### src/rtl/scrambler_64b66b.sv
// 64b/66b transmit scrambler, G(x) = 1 + x^39 + x^58, payload only.
// Ports: clk, reset (sync, active-high); s_axis_* in; m_axis_* out.
// Param SEED: non-zero scrambler state loaded on reset.
// Option: define SCRAMBLER_BYPASS_EN to add the cfg_bypass input
//   (1 = pass payload unscrambled and freeze the state).
// A registered-ready skid buffer decouples s_axis_tready from m_axis_tready.
module scrambler_64b66b #(
  parameter logic [57:0] SEED = 58'h3FF_FFFF_FFFF_FFFF
) (
  input  logic        clk,
  input  logic        reset,
`ifdef SCRAMBLER_BYPASS_EN
  input  logic        cfg_bypass,
`endif
  input  logic [1:0]  s_axis_ttype,
  input  logic [63:0] s_axis_tdata,
  input  logic        s_axis_tvalid,
  output logic        s_axis_tready,
  output logic [1:0]  m_axis_ttype,
  output logic [63:0] m_axis_tdata,
  output logic        m_axis_tvalid,
  input  logic        m_axis_tready
);

  // x[57:0] is the prior history (x[57] newest), x[58+i] is S[i];
  // each output bit taps the bits 39 and 58 positions back.
  function automatic logic [63:0] scramble(
    input logic [57:0] st,
    input logic [63:0] d
  );
    logic [121:0] x;
    x = {64'b0, st};
    for (int i = 0; i < 64; i++) begin
      x[58+i] = d[i] ^ x[i+19] ^ x[i];
    end
    return x[121:58];
  endfunction

  logic [57:0] state_q, state_d;
  logic        out_vld_q, out_vld_d;
  logic [1:0]  out_typ_q, out_typ_d;
  logic [63:0] out_dat_q, out_dat_d;
  logic        skd_vld_q, skd_vld_d;
  logic [1:0]  skd_typ_q, skd_typ_d;
  logic [63:0] skd_dat_q, skd_dat_d;
  logic        rdy_q, rdy_d;

  logic        byp;
  logic        s_hs;
  logic        out_free;
  logic [63:0] scr;
  logic [63:0] new_dat;

  always_comb begin
`ifdef SCRAMBLER_BYPASS_EN
    byp = cfg_bypass;
`else
    byp = 1'b0;
`endif
    scr      = scramble(state_q, s_axis_tdata);
    new_dat  = byp ? s_axis_tdata : scr;
    s_hs     = s_axis_tvalid && rdy_q;
    out_free = !out_vld_q || m_axis_tready;

    state_d   = state_q;
    out_vld_d = out_vld_q;
    out_typ_d = out_typ_q;
    out_dat_d = out_dat_q;
    skd_vld_d = skd_vld_q;
    skd_typ_d = skd_typ_q;
    skd_dat_d = skd_dat_q;

    if (s_hs && !byp) begin
      state_d = scr[63:6];
    end

    if (out_free) begin
      // Skid can only be full while ready is low, so no new
      // word competes with it for the output register.
      if (skd_vld_q) begin
        out_vld_d = 1'b1;
        out_typ_d = skd_typ_q;
        out_dat_d = skd_dat_q;
        skd_vld_d = 1'b0;
      end else if (s_hs) begin
        out_vld_d = 1'b1;
        out_typ_d = s_axis_ttype;
        out_dat_d = new_dat;
      end else begin
        out_vld_d = 1'b0;
      end
    end else if (s_hs) begin
      skd_vld_d = 1'b1;
      skd_typ_d = s_axis_ttype;
      skd_dat_d = new_dat;
    end

    rdy_d = !skd_vld_d;
  end

  always_ff @(posedge clk) begin
    if (reset) begin
      state_q   <= SEED;
      out_vld_q <= 1'b0;
      out_typ_q <= 2'b0;
      out_dat_q <= 64'b0;
      skd_vld_q <= 1'b0;
      skd_typ_q <= 2'b0;
      skd_dat_q <= 64'b0;
      rdy_q     <= 1'b1;
    end else begin
      state_q   <= state_d;
      out_vld_q <= out_vld_d;
      out_typ_q <= out_typ_d;
      out_dat_q <= out_dat_d;
      skd_vld_q <= skd_vld_d;
      skd_typ_q <= skd_typ_d;
      skd_dat_q <= skd_dat_d;
      rdy_q     <= rdy_d;
    end
  end

  assign s_axis_tready = rdy_q;
  assign m_axis_tvalid = out_vld_q;
  assign m_axis_ttype  = out_typ_q;
  assign m_axis_tdata  = out_dat_q;

endmodule

### config.mk
export PLATFORM = asap7
export DESIGN_NAME = scrambler_64b66b
export DESIGN_NICKNAME = d
export VERILOG_FILES = /design/src/rtl/scrambler_64b66b.sv
export SDC_FILE = /design/constraint.sdc
export NUM_CORES = 1
export LEC_CHECK = 0
export ABC_AREA = 1
export ABC_CLOCK_PERIOD_IN_PS = 235
export BUFFER_PORTS_ARGS = -buffer_cell BUFx2_ASAP7_75t_R
export CAP_MARGIN = 15
export CORE_MARGIN = 2
export CORE_UTILIZATION = 35
export CORNER = BC
export CTS_BUF_LIST = BUFx8_ASAP7_75t_R BUFx16f_ASAP7_75t_R
export DETAILED_ROUTE_END_ITERATION = 16
export SLEW_MARGIN = 30
export SYNTH_ARGS = -nofsm -noshare
export SYNTH_HDL_FRONTEND = slang
export SYNTH_SLANG_ARGS = --single-unit
### constraint.sdc
# times in ps, capacitances in fF
create_clock -name clk -period 235 [get_ports clk]
set_clock_uncertainty 15 [all_clocks]
set_input_delay 11.75 -clock clk [delete_from_list [all_inputs] [get_ports clk]]
set_output_delay 11.75 -clock clk [all_outputs]
set_load 0.5 [all_outputs]
* Yosys cells after proc, flatten, opt, wreduce, memory -nomap -nowiden
Cells that the tools add are included.
Cells by class: reduce and logical (&&, ||, !) cells 7, bitwise operators 129, muxes and demuxes 8
Operators by type and width (number):
- $mux 64 | 2
- $xor 1x1->1 | 128
- $mux 1 | 4
- $mux 2 | 2
- $reduce_and 2->1 | 2
- $logic_not 1->1 | 2
- $reduce_bool 2->1 | 1
- $logic_and 1x1->1 | 1
- $logic_or 1x1->1 | 1
- $not 1->1 | 1
Storage, ports and cells: flip-flop bits (word level) 193

* Depth between registers and ports, before layout
Gate-level depths: netlist (run 1).
depth in word-level cells 6, gate-level depth with buffers 9, depth with buffers taken out 7

* Worst setup path before layout (run 1)
Ideal clock, no wire load.
path type reg2reg, start point reg state_q[19], end point reg out_dat_q[39], in the netlist m_axis_tdata[39], cell stages (with the launch flop) 7, clock period less this slack 185.7 ps, slack 49.3 ps, library setup time 15.4 ps, path buffers 0, arrival 155.3 ps, cells stage by stage DFFHQNx1 -> XOR2x2 -> XNOR2x2 -> XOR2x2 -> INVx1 -> NAND2x1 -> AOI21x1
On the way: longest elaborated chain between the ends 6
Ends and longest elaborated chain:
- from (decl) | RTL line 39 | logic [57:0] state_q, state_d;
- from (signal assigned) | RTL line 112 | state_q <= state_d;
- $xor 1x1->1 (4 in series) | RTL line 34 | x[58+i] = d[i] ^ x[i+19] ^ x[i];
- $mux 64 | RTL line 85 | end else if (s_hs) begin
- $mux 64 | RTL line 80 | if (skd_vld_q) begin
- to (signal assigned) | RTL line 115 | out_dat_q <= out_dat_d;
- to (decl) | RTL line 42 | logic [63:0] out_dat_q, out_dat_d;
Every way passes these cells. The select of a mux whose other input is x is not followed. A chain may end at the register's enable or synchronous reset.

* Worst setup path in the final report (run 1)
start point reg state_q[38], end point reg state_q[52]
On the way: longest elaborated chain between the ends 4
Ends and longest elaborated chain (RTL line):
- $xor 1x1->1 (4 in series) | 34
Every way passes these cells.

==> flow_summary.yaml, run 1 <==
status:
  status: "completed"
die:
  dieArea_um2: 587
  dieHeight_um: 24.2
  coreArea_um2: 402
  chipWidth_um: 24.2
  io_pins: 138
  initial_core_util_pct: 35.6
  rows: 74
routing:
  drt-pass1-iter-count: 3
  avgRoutedWirePerCell_um: 2.57
  drt.antenna.violating_nets: 0
  route.detailed.drc: 0
  vias: 10000
  vias_per_cell: 6.95
  drt_iter0_markers: 198
  routed_wl_um: 3710
hold_path:
  worstHoldPathCells: 6
  min_delay_worst_endpoint: "m_axis_tdata[55]"
  hp-class: "in2reg"
  min_from: "s_axis_tdata[55]"
synthesis:
  syn_area_um2: 143
  syn_area_per_cell_um2: 0.142
  synth.distinct_cells: 21
  synth_top_area_share_pct: 39.3
  seq_area_frac_synth_pct: 39.3
  ys_seq_elements: 193
  netlist_instances: 1006
  synth.net_count: 1076
  netlist.top_cell.by_area: "DFFHQNx1"
  synth_warnings: 1
  synth.area.top_cells: "DFFHQNx1, XOR2x2, NAND2x1"
power:
  power.leakage_nw: 107
  ir_drop_uv: 9610
  power_density_mw_per_mm2: 24800
setup_path:
  end_kind: "register"
  crit_required_ps: 277
  cp.arrival_ps: 261
  r2r-end: "state_q[52]"
  critPathKind: "reg2reg"
  rr_worst_depth: 9
  worstSetupStartpoint: "state_q[38]"
  reg2reg_from: "state_q[38]"
  cp_max_fo: 4
  rrSetupSlack_ps: 16
  critPathLaunchType: "register"
placed_design:
  placed_cells: 1240
  dpl.hpwl_um: 2680
  io_buffers: 137
  gp_congestion: 0.554
  placed_area_um2: 154
sta:
  rsz0062_at_grt: "no"
  slew_viol_final: 0
  max_freq_mhz: 4570
  hold_viol: 0
  slew_headroom_pct: 57.8
  finalCritPeriodShare_pct: 93.1
  setup_viol: 0
  tns_ps: 0
  tightest_slew_ps: 135
  period_needed_ps: 219
cells_and_area:
  drive_gt1_share_pct: 47.7
  fin_nets: 1352
  nFillCells: 2007
  syn_to_final_growth_pct: 21.9
  fin_area_um2: 174
  postLayoutCoreUtil_pct: 43.4
  antenna_cells: 0
  fin_cells: 1443
  multiInputGateArea_um2: 76.4
  register_area_um2: 56.3
clocking:
  cts_buffers: 17
  cts_tree: "built"
  clock-sinks: 193
  worstSkewPairLatency_ps: 63
  clk_pin_slew_ps: 13
  cts_buffer_depth: 2
  root_buffer: "BUFx8"
  h-tree-depth: 4
  postCtsSetupBuffers: 0
run:
  maxCapViolations: 0
global_routing:
  grt_pass1_wl_um: 5570
  grt_max_degree: 132
  grt_pass1_vias: 9286
  grt_util_all_layers_pct: 7.60
  overflow: 0
## cell usage after synthesis
master / count
NOR3x1: 1
NOR2x1: 7
OA21x2: 71
OA211x2: 45
OAI21x1: 62
BUFx3: 8
AND2x4: 2
BUFx4f: 4
AO21x1: 104
INVx1: 86
INVx2: 5
BUFx6f: 8
XOR2x2: 98
NAND2x1: 126
BUFx2: 56
DFFHQNx1: 193
NOR2x2: 2
AND3x1: 1
XNOR2x2: 29
AOI221x1: 38
AOI21x1: 60
## where the power goes
part           switching [mW]  total [mW]  internal (mW)
combinational           0.674        1.38          0.701
clock                   0.549        1.40          0.848
sequential              0.119        1.55           1.43
## state kept, by name, indices dropped and copies added (netlist names)
name / flops
skd_dat_q: 64
m_axis_tvalid: 1
skd_vld_q: 1
m_axis_tdata: 64
s_axis_tready: 1
skd_typ_q: 2
m_axis_ttype: 2
state_q: 58
## cell usage in the layout (no fill, tap or decap)
cell type | netlist | final
BUFx2 | 56 | 306
DFFHQNx1 | 193 | 192
NAND2x1 | 126 | 126
AO21x1 | 104 | 104
XOR2x2 | 98 | 98
INVx1 | 86 | 86
OA21x2 | 71 | 71
OAI21x1 | 62 | 62
AOI21x1 | 60 | 60
OA211x2 | 45 | 45
AOI221x1 | 38 | 38
XNOR2x2 | 29 | 29
BUFx16f | 0 | 20
BUFx3 | 8 | 16
BUFx6f | 8 | 8
NOR2x1 | 7 | 7
INVx2 | 5 | 6
BUFx8 | 0 | 5
INVx3 | 0 | 4
AND2x4 | 2 | 2
NOR2x2 | 2 | 2
INVx5 | 0 | 2
INVx6 | 0 | 2
NOR3x1 | 1 | 1
AND3x1 | 1 | 1
BUFx24 | 0 | 1
DFFHQNx3 | 0 | 1
## worst max path at each step
stage | end | slack, ps | cells after the start
floorplan | m_axis_tdata[39] | 49 | 6
global placement | m_axis_tdata[32] | 38 | 7
detailed placement | m_axis_tdata[34] | 36 | 7
CTS | skd_dat_q[58] | 14 | 8
global route | state_q[52] | 10 | 9
finish | state_q[52] | 16 | 9
## logic make-up after synthesis
| logic type | share of synthesized area, % |
|---|---|
| AND/OR/NAND/NOR | 8.71 |
| XOR/XNOR | 14.2 |
| AO/OA/AOI/OAI | 30.4 |
| buffers and inverters | 7.31 |
| flip-flops | 39.3 |
## layout make-up
| class | count | area share, % |
|---|---|---|
| multi-input combinational | 646 | 43.8 |
| sequential | 193 | 32.3 |
| timing repair buffer | 333 | 14.8 |
| clock buffer | 23 | 3.89 |
| tap | 148 | 2.47 |
| inverter | 91 | 2.34 |
| clock inverter | 9 | 0.435 |
## what timing repair did
action / CTS / global route
setup endpoints to repair: 0 / 6
gates resized for setup: 0 / 0
hold endpoints to repair: 186 / 9
hold buffers: 160 / 9
## worst max-delay path, cell delays in order (launching register included)
cell and delay (ps):
DFFHQNx1 49, XOR2x2 32, XOR2x2 32, NAND2x1 9, AOI21x1 9, BUFx2 16
NOR2x1 9, BUFx2 17, OAI21x1 9, BUFx2 14
## metrics by stage
stage               hold slack [ps]  setup WS, ps  power [mW]
floorplan                      7.83          49.3        2.59
global placement               12.6          37.8        2.85
detailed placement             12.8          35.9        2.85
CTS                           0.128          14.4        4.33
global route                   1.92          10.3        4.44
finish                         1.22          16.1        4.32
## metal layers
| layer | up-vias | wire [µm] | global-route usage [%] |
|---|---|---|---|
| M6 | 0 | 0 | 0 |
| M7 | - | 0 | 0 |
| M3 | 443 | 1740 | 14.5 |
| M5 | 0 | 101 | 1.73 |
| M4 | 90 | 299 | 2.56 |
| M2 | 5572 | 1570 | 18.2 |
| M1 | 3917 | - | - |
No activity file was read; power rests on OpenSTA's default activity.
==> run 2: changes to the inputs <==
--- a/config.mk
+++ b/config.mk
@@ -9,11 +9,15 @@
 export ABC_CLOCK_PERIOD_IN_PS = 235
 export BUFFER_PORTS_ARGS = -buffer_cell BUFx2_ASAP7_75t_R
 export CAP_MARGIN = 15
+export CELL_PAD_IN_SITES_DETAIL_PLACEMENT = 1
+export CELL_PAD_IN_SITES_GLOBAL_PLACEMENT = 1
 export CORE_MARGIN = 2
 export CORE_UTILIZATION = 35
 export CORNER = BC
 export CTS_BUF_LIST = BUFx8_ASAP7_75t_R BUFx16f_ASAP7_75t_R
 export DETAILED_ROUTE_END_ITERATION = 16
+export PLACE_DENSITY_LB_ADDON = 0.1
+export REMOVE_ABC_BUFFERS = 1
 export SLEW_MARGIN = 30
 export SYNTH_ARGS = -nofsm -noshare
 export SYNTH_HDL_FRONTEND = slang
==> flow_summary.yaml, run 2 (synthesis gave the netlist of run 1 again) <==
status:
  status: "completed"
clocking:
  clock-sinks: 193
  cts_tree: "built"
  cts_buffers: 17
  h-tree-depth: 4
  cts_buffer_depth: 2
  root_buffer: "BUFx8"
  worstSkewPairLatency_ps: 62
  clk_pin_slew_ps: 12
cells_and_area:
  multiInputGateArea_um2: 76.4
  register_area_um2: 56.3
  drive_gt1_share_pct: 47.3
  nFillCells: 2447
  postLayoutCoreUtil_pct: 43.3
  fin_nets: 1346
  final_common_cell: "BUFx2"
  final_cell_mix: "BUFx2, DFFHQNx1, NAND2x1"
  antenna_cells: 0
  syn_to_final_growth_pct: 21.7
sta:
  setup_viol: 0
  period_needed_ps: 229
  setup_ws_ps: 6.47
  tightest_slew_ps: 177
  hold_viol: 0
  rsz0062_at_grt: "no"
  slew_headroom_pct: 44.5
  max_freq_mhz: 4380
  finalCritPeriodShare_pct: 97.2
  slew_viol_final: 0
global_routing:
  grt_util_all_layers_pct: 7.12
  grt_pass1_wl_um: 5350
  overflow: 0
  grt_max_degree: 132
  grt_pass1_vias: 9632
die:
  coreArea_um2: 402
  io_pins: 138
  dieArea_um2: 587
  rows: 74
  chipWidth_um: 24.2
  initial_core_util_pct: 35.6
  dieHeight_um: 24.2
routing:
  routed_wl_um: 3450
  drt.antenna.violating_nets: 0
  drt_iter0_markers: 160
  avgRoutedWirePerCell_um: 2.40
  drt-pass1-iter-count: 3
  vias: 9721
  vias_per_cell: 6.76
  route.detailed.drc: 0
setup_path:
  r2r-end: "m_axis_tdata[62]"
  critPathKind: "reg2reg"
  critPathLaunchType: "register"
  cp_max_fo: 66
  rr_worst_depth: 9
  cp.arrival_ps: 265
  rrSetupSlack_ps: 6
  end_kind: "register"
  reg2reg_from: "s_axis_tready"
  crit_required_ps: 271
hold_path:
  min_from: "s_axis_tdata[8]"
  min_delay_worst_endpoint: "state_q[2]"
  worstHoldPathCells: 5
  hp-class: "in2reg"
run:
  maxCapViolations: 0
placed_design:
  dpl.hpwl_um: 2230
  dp_slack_ps: 32.3
  gp_congestion: 0.530
  io_buffers: 137
power:
  power.leakage_nw: 106
  total_power_mw: 4.21
  ir_drop_uv: 8910
  power_density_mw_per_mm2: 24200
[run 2: how the worst max path moves through the flow]
stage,startpoint,end,cells after the start
5_1_grt,state_q[38],m_axis_tdata[58],10
3_5_place_dp,s_axis_tready,m_axis_tdata[10],7
2_1_floorplan,skd_vld_q,m_axis_tdata[1],6
4_1_cts,state_q[38],m_axis_tdata[58],10
6_report,s_axis_tready,m_axis_tdata[62],9
3_3_place_gp,s_axis_tready,m_axis_tdata[28],7
[run 2: power by group]
part           internal, mW  switching (mW)
registers              1.43           0.121
clock network         0.817           0.527
logic                 0.699           0.617
total                  2.95            1.27
[run 2: area by class of cell]
cell class | instances | share of cell area (%)
clock inverters | 9 | 0.343
flip-flops and latches | 193 | 32.3
multi-input cells | 646 | 43.9
well taps | 148 | 2.48
inverters | 91 | 2.35
repair buffers | 327 | 14.8
clock buffers | 23 | 3.82
[run 2: per-layer routing]
metal | global-route usage, % | vias up | routed length (µm)
M6 | 0 | 0 | 0
M4 | 2.16 | 82 | 188
M5 | 1.65 | 0 | 102
M3 | 13.9 | 310 | 1610
M1 | - | 3905 | -
M7 | 0 | - | 0
M2 | 16.9 | 5424 | 1550
[run 2: what timing repair did]
action | in CTS | in global routing
setup buffers | 0 | 2
hold buffers | 169 | 0
resized for setup | 0 | 0
setup endpoints to repair | 0 | 25
endpoints found under the hold margin | 192 | 0
[run 2: per-stage QoR]
step	cells	TNS, ps	area, µm²	hold WS, ps
2_1_floorplan	930	-41104	137	-6.57
3_3_place_gp	1233	0	154	21.0
3_5_place_dp	1233	0	154	21.4
4_1_cts	1434	0	174	0.0604
5_1_grt	1437	0	174	0.983
6_report	1437	0	174	1.69
[run 2: worst max-delay path, cell delays in order, from the launching register on]
cell and delay [ps]:
DFFHQNx1 38, INVx2 7, AND2x4 20, BUFx3 17, NOR2x2 9, NOR2x2 10, BUFx6f 34, OA21x2 29
AOI21x1 8, BUFx2 13
==> run 3: changes to the inputs <==
--- a/config.mk
+++ b/config.mk
@@ -6,7 +6,7 @@
 export NUM_CORES = 1
 export LEC_CHECK = 0
 export ABC_AREA = 1
-export ABC_CLOCK_PERIOD_IN_PS = 235
+export ABC_CLOCK_PERIOD_IN_PS = 190
 export BUFFER_PORTS_ARGS = -buffer_cell BUFx2_ASAP7_75t_R
 export CAP_MARGIN = 15
 export CELL_PAD_IN_SITES_DETAIL_PLACEMENT = 1
==> constraint.sdc (replaced) <==
# times in ps, capacitances in fF
create_clock -name clk -period 190 [get_ports clk]
set_clock_uncertainty 15 [all_clocks]
set_input_delay 9.5 -clock clk [delete_from_list [all_inputs] [get_ports clk]]
set_output_delay 9.5 -clock clk [all_outputs]
set_load 0.5 [all_outputs]
==> flow_summary.yaml, run 3 (synthesis gave the netlist of run 1 again) <==
global_routing:
  grt_pass1_vias: 9900
  grt_util_all_layers_pct: 7.12
  grt_max_degree: 132
  grt_pass1_wl_um: 5370
  overflow: 0
die:
  io_pins: 138
  dieArea_um2: 587
  dieHeight_um: 24.2
  rows: 74
  coreArea_um2: 402
  chipWidth_um: 24.2
  initial_core_util_pct: 35.6
cells_and_area:
  fin_area_um2: 180
  syn_to_final_growth_pct: 25.7
  nFillCells: 2470
  drive_gt1_share_pct: 49.6
  fin_nets: 1399
  final_cell_mix: "BUFx2, DFFHQNx1, NAND2x1"
  final_common_cell: "BUFx2"
  antenna_cells: 0
clocking:
  clk_pin_slew_ps: 11
  worstSkewPairLatency_ps: 62
  cts_buffer_depth: 2
  root_buffer: "BUFx8"
  h-tree-depth: 4
  cts_buffers: 17
  clock-sinks: 193
  cts_tree: "built"
placed_design:
  gp_congestion: 0.523
  placed_area_um2: 158
  dpl.hpwl_um: 2290
  io_buffers: 137
  dp_slack_ps: 1.39
routing:
  wl_m3_um: 1730
  avgRoutedWirePerCell_um: 2.44
  routed_wl_um: 3630
  route.detailed.drc: 0
  drt-pass1-iter-count: 4
  drt_iter0_markers: 173
  vias_per_cell: 6.76
  wl_m2_um: 1610
  wl_m4_um: 198
  drt.antenna.violating_nets: 0
  vias: 10100
run:
  maxCapViolations: 0
power:
  ir_drop_uv: 9630
  power.leakage_nw: 112
  total_power_mw: 5.16
  power_density_mw_per_mm2: 28700
setup_path:
  critPathKind: "reg2reg"
  end_kind: "register"
  cp_max_fo: 17
  crit_required_ps: 220
  r2r-end: "m_axis_tdata[31]"
  rrSetupSlack_ps: -4
  critPathLaunchType: "register"
  rr_worst_depth: 7
  cp.arrival_ps: 224
  reg2reg_from: "skd_vld_q"
hold_path:
  worstHoldPathCells: 6
  hp-class: "in2reg"
  min_from: "m_axis_tready"
  min_delay_worst_endpoint: "skd_vld_q"
sta:
  slew_headroom_pct: 69.6
  hold_viol: 0
  tightest_slew_ps: 97.2
  setup_viol: 18
  period_needed_ps: 194
  max_freq_mhz: 5170
  slew_viol_final: 0
  finalCritPeriodShare_pct: 102
  rsz0062_at_grt: "yes"
  setup_ws_ps: -3.60
  hold_ws_ps: 1.11
status:
  violations: "negative setup slack"
  status: "complete, but fails checks"
run 3: cell types whose count changed in the layout (fill, tap and decap cells not counted), moves of 2 or more:
cell / delta
NOR2x1: -4
NOR2x2: +4
BUFx3: +45
INVx5: -2
BUFx24: +2
INVx3: +3
BUFx12f: +2
run 3: per-stage QoR:
step,cells,TNS (ps),utilization (%)
floorplan,930,-49529,-
global placement,1270,0,39.3
detailed placement,1270,0,39.3
CTS,1475,0,44.0
global route,1488,-192,44.7
finish,1488,-24.9,44.7
run 3: where the power goes:
part	switching (mW)	internal [mW]
sequential	0.131	1.77
combinational	0.808	0.937
clock	0.625	0.890
total	1.56	3.60
run 3: timing repair:
item                                    in CTS  in global routing
gates resized for setup                      1                 10
cloned                                       0                  5
endpoints found under the setup margin       7                 81
pin swaps                                    0                 16
hold buffers                               171                  1
setup buffers                                4                 10
hold endpoints to repair                   191                  3
run 3: layer usage:
layer	up-vias	part of all wire (%)	track usage (%)
M7	-	0	0
M6	0	0	0
M5	0	2.4	1.48
M4	77	5.5	2.21
M3	311	48	14.2
M2	5663	44	16.7
M1	4009	-	-
run 3: layout make-up:
class | count | area, µm² | share of cell area [%]
Clock buffer | 20 | 5.83 | 3.24
Clock inverter | 10 | 0.569 | 0.316
Inverter | 91 | 4.13 | 2.29
Multi-Input combinational cell | 646 | 76.6 | 42.6
Sequential cell | 193 | 56.3 | 31.3
Tap cell | 148 | 4.32 | 2.40
Timing Repair Buffer | 380 | 32.2 | 17.9
run 3: critical path, cell delays in order, from the launching register on:
cell and delay [ps]:
DFFHQNx3 56, INVx3 10, NOR2x2 11, NOR2x2 15, INVx3 13, BUFx6f 20, BUFx3 20, AOI221x1 13
run 3: worst max-delay path by stage:
stage / startpoint / depth (start not counted) / endpoint / slack (ps)
finish: skd_vld_q / 7 / m_axis_tdata[31] / -4
global route: skd_vld_q / 7 / m_axis_tdata[31] / -8
CTS: state_q[42] / 7 / state_q[56] / 0.7
detailed placement: s_axis_tready / 8 / m_axis_tdata[28] / 1
global placement: m_axis_tvalid / 6 / skd_dat_q[47] / 2
floorplan: skd_vld_q / 6 / m_axis_tdata[1] / -442
